$ cat src/rtl/gpu_mmio_cmd_regs.sv
// MMIO register block between the SPI bridge and the GPU core.
// It holds the control/status registers and the command FIFO that feeds the core.
module gpu_mmio_cmd_regs #(
  parameter int unsigned ADDR_WIDTH = 32,
  parameter int unsigned DATA_WIDTH = 32,
  parameter int unsigned FIFO_DEPTH = 8,
  parameter logic [31:0] VERSION    = 32'h0001_0000
) (
  input  logic                  clk,
  input  logic                  rst,
  input  logic                  i_bus_we,
  input  logic [ADDR_WIDTH-1:0] i_bus_addr,
  input  logic [DATA_WIDTH-1:0] i_bus_wdata,
  output logic [DATA_WIDTH-1:0] o_bus_rdata,
  output logic                  o_cmd_valid,
  input  logic                  i_cmd_ready,
  output logic [DATA_WIDTH-1:0] o_cmd_data,
  input  logic                  i_done_pulse,
  output logic                  o_irq
);

  localparam int unsigned PtrW = $clog2(FIFO_DEPTH);
  localparam int unsigned CntW = PtrW + 1;

  localparam logic [5:0] AddrCtrl    = 6'h00;
  localparam logic [5:0] AddrStatus  = 6'h01;
  localparam logic [5:0] AddrPush    = 6'h02;
  localparam logic [5:0] AddrScratch = 6'h03;
  localparam logic [5:0] AddrVersion = 6'h04;
  localparam logic [5:0] AddrDone    = 6'h05;
  localparam logic [5:0] AddrThresh  = 6'h06;

  logic [5:0] word_addr;
  logic       unused_addr;
  assign word_addr   = i_bus_addr[7:2];
  assign unused_addr = ^{i_bus_addr[ADDR_WIDTH-1:8], i_bus_addr[1:0]};

  logic                  ctrl_en_q, ctrl_irq_en_q;
  logic [DATA_WIDTH-1:0] scratch_q;
  logic [31:0]           thresh_q, done_cnt_q;
  logic                  ovf_q, dpend_q, irq_q;
  logic [DATA_WIDTH-1:0] mem_q [FIFO_DEPTH];
  logic [PtrW-1:0]       wr_ptr_q, rd_ptr_q;
  logic [CntW-1:0]       count_q;

  logic        ctrl_wr, status_wr, flush, empty, full, pop;
  logic        push_req, push, ovf_set, dpend_set;
  logic [31:0] done_next;

  always_comb begin
    ctrl_wr   = i_bus_we && (word_addr == AddrCtrl);
    status_wr = i_bus_we && (word_addr == AddrStatus);
    push_req  = i_bus_we && (word_addr == AddrPush);
    flush     = ctrl_wr && i_bus_wdata[1];
    empty     = (count_q == '0);
    full      = (count_q == CntW'(FIFO_DEPTH));
    // Flush beats a same-cycle pop; a pop frees the slot a full-FIFO push needs.
    pop       = ctrl_en_q && !empty && i_cmd_ready && !flush;
    push      = push_req && (!full || pop);
    ovf_set   = push_req && full && !pop;
    done_next = done_cnt_q + 32'd1;
    dpend_set = i_done_pulse && (done_next >= thresh_q);
  end

  always_ff @(posedge clk) begin
    if (rst) begin
      ctrl_en_q     <= 1'b0;
      ctrl_irq_en_q <= 1'b0;
      scratch_q     <= '0;
      thresh_q      <= 32'd1;
      done_cnt_q    <= '0;
      ovf_q         <= 1'b0;
      dpend_q       <= 1'b0;
      irq_q         <= 1'b0;
      wr_ptr_q      <= '0;
      rd_ptr_q      <= '0;
      count_q       <= '0;
    end else begin
      if (ctrl_wr) begin
        ctrl_en_q     <= i_bus_wdata[0];
        ctrl_irq_en_q <= i_bus_wdata[2];
      end
      if (i_bus_we && (word_addr == AddrScratch)) scratch_q <= i_bus_wdata;
      if (i_bus_we && (word_addr == AddrThresh))  thresh_q  <= 32'(i_bus_wdata);
      if (i_done_pulse) done_cnt_q <= done_next;

      if (ovf_set) ovf_q <= 1'b1;
      else if (status_wr && i_bus_wdata[10]) ovf_q <= 1'b0;
      // A new completion outranks a software clear in the same cycle.
      if (dpend_set) dpend_q <= 1'b1;
      else if (status_wr && i_bus_wdata[11]) dpend_q <= 1'b0;

      irq_q <= ctrl_irq_en_q && (dpend_q || ovf_q);

      if (flush) begin
        wr_ptr_q <= '0;
        rd_ptr_q <= '0;
        count_q  <= '0;
      end else begin
        if (push) wr_ptr_q <= wr_ptr_q + PtrW'(1);
        if (pop)  rd_ptr_q <= rd_ptr_q + PtrW'(1);
        if (push && !pop)      count_q <= count_q + CntW'(1);
        else if (pop && !push) count_q <= count_q - CntW'(1);
      end
    end
  end

  always_ff @(posedge clk) begin
    if (!rst && push) mem_q[wr_ptr_q] <= i_bus_wdata;
  end

  assign o_cmd_valid = !rst && ctrl_en_q && !empty;
  assign o_cmd_data  = mem_q[rd_ptr_q];
  assign o_irq       = !rst && irq_q;

  // While rst is high the bus sees the reset image, not the not-yet-cleared flops.
  always_comb begin
    o_bus_rdata = '0;
    case (word_addr)
      AddrCtrl: begin
        if (!rst) o_bus_rdata[2:0] = {ctrl_irq_en_q, 1'b0, ctrl_en_q};
      end
      AddrStatus: begin
        if (rst) begin
          o_bus_rdata[8] = 1'b1;
        end else begin
          o_bus_rdata[7:0] = 8'(count_q);
          o_bus_rdata[8]   = empty;
          o_bus_rdata[9]   = full;
          o_bus_rdata[10]  = ovf_q;
          o_bus_rdata[11]  = dpend_q;
        end
      end
      AddrScratch: begin
        if (!rst) o_bus_rdata = scratch_q;
      end
      AddrVersion: o_bus_rdata = DATA_WIDTH'(VERSION);
      AddrDone: begin
        if (!rst) o_bus_rdata = DATA_WIDTH'(done_cnt_q);
      end
      AddrThresh: o_bus_rdata = rst ? DATA_WIDTH'(1) : DATA_WIDTH'(thresh_q);
      default: o_bus_rdata = '0;
    endcase
  end

endmodule

$ cat config.mk
export PLATFORM = asap7
export DESIGN_NAME = gpu_mmio_cmd_regs
export DESIGN_NICKNAME = d
export VERILOG_FILES = /design/src/rtl/gpu_mmio_cmd_regs.sv
export SDC_FILE = /design/constraint.sdc
export NUM_CORES = 1
export LEC_CHECK = 0
export ABC_AREA = 1
export BUFFER_PORTS_ARGS = -buffer_cell BUFx4_ASAP7_75t_R
export CAP_MARGIN = 10
export CORE_MARGIN = 1.5
export CORE_UTILIZATION = 55
export CORNER = TC
export DETAILED_ROUTE_END_ITERATION = 12
export HOLD_SLACK_MARGIN = 5.0
export PLACE_DENSITY = 0.75
export SLEW_MARGIN = 20
export SYNTH_ARGS = -nofsm -noshare
export SYNTH_HDL_FRONTEND = slang
export SYNTH_SLANG_ARGS = --single-unit
$ cat constraint.sdc
# times in ps, capacitances in fF
create_clock -name clk -period 490 [get_ports clk]
set_input_delay 24.5 -clock clk [delete_from_list [all_inputs] [get_ports clk]]
set_output_delay 24.5 -clock clk [all_outputs]
set_load 3 [all_outputs]
[Word-level counts from Yosys, hierarchy flattened]
Memory sizes are Yosys's and may differ from the RTL's. A register that Yosys moved wholly into a read port is not among the register bits.
Cells that the tools add are included.
Storage, ports and cells
  bits in writable memories: 256
  input port bits: 69
  output and inout bits: 66
  memories kept: 1
  bits in registers: 111
  word-level logic and storage cells: 81
Memory list
  mem_q: words 8, width 32, rd ports 1, clocked after memory_dff 1, wr ports 1, RTL line 42  | logic [DATA_WIDTH-1:0] mem_q [FIFO_DEPTH];
Operators by class
  equal/unequal tests: 7
  magnitude comparators: 1
  mux-type cells: 20
  add/subtract/negate cells: 5
  reductions and logical operators: 36
Operator list (number)
  32-bit two-way mux: 3
  20-bit case mux with 4 select lines: 1
  9-bit case mux with 4 select lines: 1
  32-bit by 1-bit adder with 32-bit output (second input constant): 1
  32-bit >= comparator: 1
  1-bit logical AND: 22
  6-bit by 3-bit equality test with 1-bit output (second input constant): 3
  3-bit case mux with 5 select lines: 1
  6-bit by 2-bit equality test with 1-bit output (second input constant): 2
  3-bit two-way mux: 4
  4-bit two-way mux: 3
  1-bit two-way mux: 7
  3-bit by 1-bit adder with 3-bit output (second input constant): 2
  6-bit by 1-bit equality test with 1-bit output (second input constant): 1
  1-bit logical NOT: 6
  6-bit logical NOT: 1
  2-bit nonzero test: 3
  4-bit by 1-bit adder with 4-bit output (second input constant): 1
  4-bit equality test (second input constant): 1
  4-bit logical NOT: 1
  4-bit by 1-bit subtractor with 4-bit output (second input constant): 1
  1-bit logical OR: 2
  2-bit OR reduction: 1

[Depth between registers and ports, before layout]
Gate-level depths: netlist of run 1.
  word-level depth: 11
  gate-level depth with buffers: 17
  depth with buffers taken out: 17

[Worst setup path after synthesis of run 1]
OpenSTA, ideal clock, no wires.
  path type: register to register
  start point: reg count_q[0]
  end point: reg count_q[3]
  path slack: 48.1 ps
  required time: 469.2 ps
  stages on the path, launching flop included: 17
  library setup time: 20.8 ps
  period minus slack after synthesis: 441.9 ps
  buffers on the path: 0
  data arrival time: 421.1 ps
  path through: DFFHQNx1 -> NAND2x1 -> INVx2 -> NAND2x2 -> NOR2x1 -> INVx2 -> AND3x4 -> OA21x2 -> OR3x2 -> NAND2x2 -> NOR2x1 -> FAx1 -> INVx1 -> FAx1 -> NOR2x1 -> AO21x1 -> AOI21x1
On the way
  word-level cells in the longest chain between the ends: 10
  elaborated cells on any way between the ends: 18
  classes of those cells: add/sub (2); eq/ne (1); mux (2); reduce/logical (13)
Ends and longest elaborated chain
  start, declared: RTL line 44  | logic [CntW-1:0] count_q;
  start signal, assigned: RTL line 102  | if (push && !pop) count_q <= count_q + CntW'(1);
  start signal, assigned: RTL line 103  | else if (pop && !push) count_q <= count_q - CntW'(1);
  4-bit logical NOT: RTL line 55  | empty = (count_q == '0);
  1-bit logical NOT: RTL line 58  | pop = ctrl_en_q && !empty && i_cmd_ready && !flush;
  1-bit logical AND (3 in series): RTL line 58
  1-bit logical OR: RTL line 59  | push = push_req && (!full || pop);
  1-bit logical AND: RTL line 59
  1-bit logical NOT: RTL line 103
  1-bit logical AND: RTL line 103
  2-bit nonzero test (no line)
Parallel ways exist; a longest one is shown, timed or not. The select of a mux whose other input is x is not followed.
A chain may end at the register's enable or synchronous reset.

==> results of run 1 <==
[worst paths after layout]
| kind | startpoint | to | slack [ps] | depth (start not counted) |
|---|---|---|---|---|
| max | flip-flop | o_cmd_data[21] | 32 | 6 |
| min | i_bus_wdata[7] | mem_q[0][7]$_DFFE_PP_ | 7 | 4 |
| max reg2reg | done_cnt_q[0]$_SDFFE_PP0P_ | dpend_q$_SDFFE_PP0P_ | 34 | 16 |
| min reg2reg | rd_ptr_q[2]$_SDFFE_PP0P_ | flip-flop | 59 | 1 |
[cells in the mapped netlist (12+ instances only)]
master / count / share of area [%]
AOI22x1: 18 / 0.91
AND2x2: 58 / 1.8
NAND3x1: 18 / 1.0
AOI21x1: 59 / 2.4
BUFx2: 137 / 3.5
XOR2x2: 23 / 1.3
AND3x1: 13 / 0.40
NAND2x1: 187 / 5.7
INVx1: 169 / 2.6
BUFx12f: 12 / 1.1
DFFHQNx1: 370 / 38
AO21x1: 520 / 16
BUFx3: 17 / 0.52
OA21x2: 156 / 5.5
NOR2x1: 75 / 2.3
OR3x1: 40 / 1.2
OAI21x1: 256 / 10
OA211x2: 46 / 1.9
NAND2x2: 19 / 0.96
[what timing repair did]
| action | CTS | global route |
|---|---|---|
| gates resized for setup | 0 | 0 |
| setup buffers | 0 | 0 |
| hold endpoints to repair | 266 | 3 |
| hold buffers | 110 | 3 |
[state kept, by name, summed over array words and instances (netlist names), named ones only]
signal,flops
mem_q,256
done_cnt_q,32
scratch_q,32
thresh_q,32
count_q,4
rd_ptr_q,3
wr_ptr_q,3
ctrl_en_q,1
ctrl_irq_en_q,1
dpend_q,1
irq_q,1
ovf_q,1
[routing by layer]
metal	vias up	track usage, %	wire length, um
M7	-	0	0
M6	0	0	0
M5	0	2.10	185
M4	156	3.05	992
M3	1494	24.7	3340
M2	11600	29.4	2470
M1	7942	-	-
[cell families (layout without fill, tap and decap cells)]
| family | after synthesis | after routing | share of synthesized area [%] |
|---|---|---|---|
| buffers and inverters | 352 | 482 | 8.29 |
| XOR/XNOR | 24 | 24 | 1.34 |
| adder cells (fa/ha/maj) | 4 | 4 | 0.233 |
| flip-flops | 370 | 370 | 37.5 |
| AND/OR/NAND/NOR | 439 | 439 | 14.8 |
| AO/OA/AOI/OAI | 1075 | 1075 | 37.9 |
[worst max-delay path: cells and delay by family, from the launching register on]
family,cells,cell delay [ps]
compound gates,4,109
buf+inv,2,85
flops,1,76
[power by group through the flow]
stage          sequential [mW]  clock [mW]  combinational (mW)
2_1_floorplan            0.955           0               0.123
3_3_place_gp             0.957           0               0.162
3_5_place_dp             0.957           0               0.162
4_1_cts                  0.928       0.676               0.180
5_1_grt                  0.925       0.699               0.188
6_report                 0.926       0.676               0.181
[cell type report]
| class | instances | area, um2 |
|---|---|---|
| clock buffers | 31 | 8.24 |
| clock inverters | 5 | 0.452 |
| fillers | 2645 | 208 |
| inverters | 176 | 7.92 |
| multi-input cells | 1542 | 156 |
| flip-flops and latches | 370 | 108 |
| well taps | 168 | 4.90 |
| repair buffers | 270 | 24.5 |
==> metrics.txt, run 1 <==
Layout Nets 2452; most frequent cells in the layout AO21x1, DFFHQNx1, OAI21x1; Max IR drop VDD 3110 uV; CTS tree built; Max Fclk 2180 MHz; routed via count 21.2k; htree depth 1; first-pass GRT wire length 10500 um; count of pins over their slew limit 0; Setup Skew 12.0 ps; Hold Crit Class primary input to flip-flop; layout cell share with drive strength beyond 1 26.9%; Final Non-Filler Cells 2562; CP max-delay cell DFFHQNx3; RSZ-0062 raised after global routing no; Worst-path clk slew 20 ps; die area 669 um2; Avg Inst Size Synth 0.127 um2; total negative slack 0 ps; most common cell after layout, fill and taps aside AO21x1; Num CTS Buffers 21; Distinct cells, synth 43; critical setup path kind flip-flop to output port; gpl congestion 0.593; Max Cap Violations 0; PnR worst setup slack 32.1 ps; Initial Utilization 55.5%; Hold Fails Final Rpt 0; internal power 1.35 mW; combinational fraction of design power 10.1%; iteration-0 DRC count of the detailed router 362; critical path endpoint category output port; dominant synthesized flop cell DFFHQNx1; hold slack final 7.19 ps; P_sw 0.433 mW; worst-path maximum fanout 128; setup violators final 0; Sinks on Clock Net 370; Global Route Usage Sum 12.2%; # IOs 135; Lkg Pwr 319 nW; number of port buffers 108; DR WL/cell 2.73 um; CP dominant cell by count AO21x1; DR DRC count 0; row count 84; Skew-Pair Late Insertion Delay 94 ps; Least-Margin Pin Slew 262 ps; post-route cell area 310 um2; post-place setup slack 55.3 ps; Sw Ratio 24.3%; Clock Tree Root BUFx8; Overflow after GRT 0; CP Data Arrival Time 433 ps; crit path cell chain BUFx6f > AO21x1 > AO21x1 > AO21x1 > OAI21x1 > BUFx4; Die H 25.9 um; number of inserted diodes 0; largest net degree at the start of global routing 129; Core Region 518 um2; sequential power share 51.9%; CP Launch Type flip-flop; placed inst area 293 um2; Async SR Flop Fraction 0%; crit path time final 458 ps; drt via density 8.27; period utilisation layout 93.4%; Core Util, Final 59.8%; vias in the first global route 18.8k; Post-Syn Area 288 um2; Power Total 1.78 mW; Syn Inst Count 2264; Synth Warn # 1; dpl cells 2413; outcome finished clean; drt first pass iters 4; Routed Antenna Nets 0; pwr/cell area 5750 mW/mm2; drt total wl 6990 um; Clk network pwr share 37.9%; synthesized flop and latch total 370; largest buffer count on any clock path 3; Synthesized Nets 2335; crit-path max cell delay 76 ps; part of the Yosys area used for sequential elements 37.5%; area grow syn2layout 7.73%; dpl hpwl 4490 um; Max transition margin 18.2%; die width 25.9 um; WP data required 466 ps
Note: power is estimated with default switching activity, not from simulation.
==> run 2, diff against run 1 <==
Settings changed: CELL_PAD_IN_SITES_DETAIL_PLACEMENT set to 0, CELL_PAD_IN_SITES_GLOBAL_PLACEMENT set to 2, CORE_UTILIZATION 55 to 41, PLACE_DENSITY 0.75 to 0.88.
==> run 2 against run 1 <==
Net effect:
- largest power group unchanged
- non-clock buffer count grew 11
- combinational power hardly changed
- fmax shrank 4.7%
- global-route usage fell by 2.0 points
- final cell count is 3.5% higher
- critical endpoint is now o_cmd_data[28]
- flip-flop and latch count did not move
- largest cell class unchanged
- clock power increased by 12%
==> metrics.txt, run 2 (same netlist as run 1, synthesis figures left out) <==
CP max-delay cell DFFHQNx3; largest buffer count on any clock path 3; DR WL/cell 2.90 um; Lkg Pwr 324 nW; Max Fclk 2080 MHz; Max transition margin 33.5%; DR DRC count 0; Overflow after GRT 0; CP dominant cell by count AO21x1; crit-path max cell delay 81 ps; Core Util, Final 45.4%; Top Family by Delay on Critical Path buffers and inverters; Max Cap Violations 0; outcome finished clean; post-route cell area 315 um2; drt total wl 7680 um; area occupied by registers 108 um2; number of inserted diodes 0; Skew-Pair Late Insertion Delay 93 ps; fillers 3437; Max IR drop VDD 4400 uV; dpl hpwl 4820 um; most common cell after layout, fill and taps aside AO21x1; count of pins over their slew limit 0; CP Data Arrival Time 456 ps; Layout Nets 2464; Least-Margin Pin Slew 213 ps; pwr/cell area 5930 mW/mm2; die area 870 um2; total negative slack 0 ps; Setup Skew 9.28 ps; worst-path maximum fanout 58; Initial Utilization 41.5%; Hold Fails Final Rpt 0; critical setup path kind flip-flop to output port; Worst Path Buf+Inv 3; drt first pass iters 4; vias in the first global route 18.9k; layout cell share with drive strength beyond 1 27.3%; max reg flops 256; Global Route Usage Sum 10.2%; placed inst area 295 um2; setup violators final 0; Num CTS Buffers 22; most frequent cells in the layout AO21x1, DFFHQNx1, OAI21x1; Die H 29.5 um; critical path endpoint category output port; Core Region 693 um2; drt via density 8.14; number of port buffers 108; M4 wire length 750 um; Max Used Layer M5; routed via count 21.6k; Worst-path clk slew 18 ps; Power Total 1.87 mW; Hold Crit Class primary input to flip-flop; M3 Wirelength 3800 um; row count 97; multi-input logic area 156 um2; CP Launch Type flip-flop; Sinks on Clock Net 370; gpl congestion 0.583; RSZ-0062 raised after global routing no; M2 wire length 2940 um; largest net degree at the start of global routing 126; crit path time final 480 ps; CTS tree built; WP data required 466 ps; htree depth 1; period utilisation layout 98.0%; Clock Tree Root BUFx8; # IOs 135; crit path cell chain BUFx6f > BUFx24 > AO21x1 > AO21x1 > AO21x1 > OAI21x1 > BUFx4; first-pass GRT wire length 11100 um; die width 29.5 um; Largest Register mem_q; iteration-0 DRC count of the detailed router 388; Routed Antenna Nets 0; area grow syn2layout 9.47%
## run 2: per-layer routing
| layer | up-vias | global-route usage (%) |
|---|---|---|
| M7 | - | 0 |
| M6 | 0 | 0 |
| M5 | 0 | 1.60 |
| M4 | 144 | 1.94 |
| M3 | 1257 | 21.4 |
| M2 | 12200 | 24.3 |
| M1 | 7968 | - |
## run 2: tightest hold or removal path, stage by stage
cell and delay, ps:
BUFx2 15, BUFx4 27, BUFx2 26, OA21x2 25
## run 2: what timing repair did
| action | 4_1_cts | 5_1_grt |
|---|---|---|
| hold buffers | 120 | 3 |
| gates resized for setup | 0 | 0 |
| hold endpoints to repair | 271 | 3 |
| setup buffers | 0 | 0 |
| endpoints found under the setup margin | 0 | 13 |
## run 2: final cells by class
class                           count  share of cell area, %
Clock buffer                       35                   3.12
Clock inverter                      4                  0.181
Inverter                          176                   2.51
Multi-Input combinational cell   1542                   49.5
Sequential cell                   370                   34.3
Tap cell                          243                   2.25
Timing Repair Buffer              281                   8.14
## run 2: final timing paths
| check | start | endpoint | cells past startpoint | slack (ps) |
|---|---|---|---|---|
| min reg2reg | rd_ptr_q[2]$_SDFFE_PP0P_ | flip-flop | 1 | 54 |
| max reg2reg | done_cnt_q[0]$_SDFFE_PP0P_ | dpend_q$_SDFFE_PP0P_ | 16 | 31 |
| max | flip-flop | o_cmd_data[28] | 7 | 10 |
| min | i_bus_wdata[30] | thresh_q[30]$_SDFFE_PP0P_ | 4 | 9 |
## run 2: report_power, final
group,leakage (nW),internal (mW),switching [mW]
registers,79.6,0.912,0.0148
clock network,15.7,0.427,0.333
logic,228,0.0824,0.0995
## run 2: stage by stage
step / instances / hold slack (ps) / worst slack (ps)
CTS: 2646 / 5.34 / 36.0
detailed placement: 2487 / 59.3 / 40.3
finish: 2651 / 9.14 / 9.68
global placement: 2487 / 58.4 / 41.9
floorplan: 2264 / 35.3 / 48.1
global route: 2651 / 5.27 / 6.76
==> run 3, diff against run 2 <==
==> constraint.sdc (replaced) <==
# times in ps, capacitances in fF
create_clock -name clk -period 490 [get_ports clk]
set_input_delay 122.5 -clock clk [delete_from_list [all_inputs] [get_ports clk]]
set_output_delay 122.5 -clock clk [all_outputs]
set_load 3 [all_outputs]
==> run 3 against run 2 <==
Net effect:
- critical path depth is the same
- final cell count shrank 2.7%
- non-clock buffer count shrank 74
- global-route usage shrank 0.33 points
- first-iteration DRC count shrank 7.0%
- hold slack gained 49 ps
- fmax shrank 1.5%
- sequential share of layout area grew 0.19 points
- via count shrank 2.6%
- combinational power shrank 7%
- critical endpoint is now o_cmd_data[19]
- largest power group unchanged
==> metrics.txt, run 3 (same netlist as run 1, synthesis figures left out) <==
crit path time final 487 ps; Top Family by Delay on Critical Path buffers and inverters; CP Launch Type flip-flop; Least-Margin Pin Slew 230 ps; Final Non-Filler Cells 2580; Setup Skew 9.21 ps; Max Cap Violations 0; vias in the first global route 18.7k; htree depth 1; Core Util, Final 45.2%; Worst Path Buf+Inv 3; CP max-delay cell DFFHQNx3; Max IR drop VDD 3370 uV; Lkg Pwr 334 nW; GRT M3 Usage 21.2%; flop2flop setup slack 43 ps; dpl hpwl 4930 um; WP data required 368 ps; Max Fclk 2050 MHz; die width 29.5 um; drt first pass iters 4; RSZ-0062 raised after global routing yes; # IOs 135; period utilisation layout 99.5%; Clock Tree Root BUFx8; DR WL/cell 2.89 um; largest net degree at the start of global routing 75; die area 870 um2; Worst-path clk slew 18 ps; crit path cell chain BUFx3 > BUFx16f > AO21x1 > AO21x1 > AO21x1 > OAI21x1 > BUFx4; Routed Antenna Nets 0; pwr/cell area 5730 mW/mm2; first-pass GRT wire length 10800 um; placed inst area 300 um2; critical register-to-register path startpoint done_cnt_q[0]$_SDFFE_PP0P_; multi-input logic area 156 um2; post-route cell area 313 um2; Initial Utilization 41.5%; total negative slack 0 ps; dpl cells 2523; gpl congestion 0.571; fillers 3375; crit-path max cell delay 91 ps; Max transition margin 28.0%; area grow syn2layout 8.88%; most frequent cells in the layout AO21x1, DFFHQNx1, OAI21x1; CP Data Arrival Time 365 ps; M4 wire length 664 um; drt total wl 7460 um; routed via count 21.0k; most common cell after layout, fill and taps aside AO21x1; cells on worst reg2reg path 14; M4 Use GR 1.74%; setup violators final 0; M3 Wirelength 3810 um; max reg flops 256; drt via density 8.14; row count 97; Global Route Usage Sum 9.86%; Die H 29.5 um; outcome finished clean; count of pins over their slew limit 0; busiest layer in global routing M2; Critical path destination o_cmd_data[19]; Largest Register mem_q; largest buffer count on any clock path 3; Layout Nets 2392; Hold Fails Final Rpt 0; M2 usage 23.2%; layout cell share with drive strength beyond 1 25.3%; CTS tree built; DR DRC count 0; CP dominant cell by count AO21x1; Skew-Pair Late Insertion Delay 94 ps; iteration-0 DRC count of the detailed router 361; worst-path maximum fanout 16; Overflow after GRT 0; M2 wire length 2820 um; Worst Hold Depth 1; Hold Crit Class flip-flop to flip-flop; critical path endpoint category output port; critical setup path kind flip-flop to output port; number of port buffers 108; reg2reg end dpend_q$_SDFFE_PP0P_; number of cells on the critical path 7; number of inserted diodes 0; hold buffers post-CTS 0; Sinks on Clock Net 370; area occupied by registers 108 um2; Num CTS Buffers 22; Core Region 693 um2
==> run 3: changes by cell type in the layout (fill, tap and decap cells not counted), moves of 3 or more <==
cell | before | now
BUFx12f | 0 | 3
BUFx2 | 126 | 6
BUFx24 | 6 | 2
BUFx3 | 38 | 52
BUFx4 | 108 | 84
BUFx4f | 4 | 16
BUFx6f | 8 | 50
==> run 3: per-layer routing <==
| layer | share of wire [%] | vias to the layer above |
|---|---|---|
| M1 | - | 7824 |
| M2 | 38 | 11900 |
| M3 | 51 | 1142 |
| M4 | 8.9 | 143 |
| M5 | 2.2 | 2 |
| M6 | 0.027 | 0 |
| M7 | 0 | - |
==> run 3: how the worst min path moves through the flow <==
stage / start / end / slack (ps)
2_1_floorplan: thresh_q[1]$_SDFFE_PP0P_ / thresh_q[1]$_SDFFE_PP0P_ / 56
3_3_place_gp: rd_ptr_q[2]$_SDFFE_PP0P_ / rd_ptr_q[2]$_SDFFE_PP0P_ / 58
3_5_place_dp: rd_ptr_q[2]$_SDFFE_PP0P_ / rd_ptr_q[2]$_SDFFE_PP0P_ / 59
4_1_cts: i_bus_wdata[22] / mem_q[0][22]$_DFFE_PP_ / 56
5_1_grt: i_bus_wdata[1] / mem_q[0][1]$_DFFE_PP_ / 55
6_report: rd_ptr_q[2]$_SDFFE_PP0P_ / flip-flop / 58
==> run 3: area by class of cell <==
class                   instances  area share [%]
clock inverters                 4           0.186
inverters                     176            2.55
well taps                     243            2.26
repair buffers                207            7.79
repair inverters                2          0.0559
flip-flops and latches        370            34.5
multi-input cells            1542            49.9
clock buffers                  36            2.77
==> run 3: power by group <==
| group | internal [mW] | switching [mW] |
|---|---|---|
| combinational | 0.0747 | 0.0953 |
| clock | 0.369 | 0.328 |
| sequential | 0.912 | 0.0150 |
==> run 3: worst register-to-register path: stages (launching register included) <==
cell and delay, ps:
DFFHQNx1 79, NOR2x2 36, NAND2x2 31, NOR3x1 43, NAND3x2 55, NOR3x1 40
OAI21x1 26, NAND2x1 14, NOR2x1 14, NAND2x1 15, NOR2x1 20, INVx1 14
NOR2x1 14, OAI21x1 14, AOI21x1 17
==> run 3: timing repair <==
| item | CTS | global route |
|---|---|---|
| hold endpoints to repair | 0 | 0 |
| gates resized for setup | 12 | 60 |
| setup buffers | 2 | 8 |
| setup endpoints to repair | 44 | 53 |
| cloned | 2 | 6 |
| pin swaps | 0 | 10 |
==> run 3: metrics by stage <==
step	power [mW]	hold WS (ps)	setup slack, ps
floorplan	1.08	56.4	3.02
global placement	1.12	58.4	-2.78
finish	1.79	58.2	2.54
CTS	1.80	55.8	1.17
global route	1.83	55.3	-6.61
detailed placement	1.12	59.4	-5.32
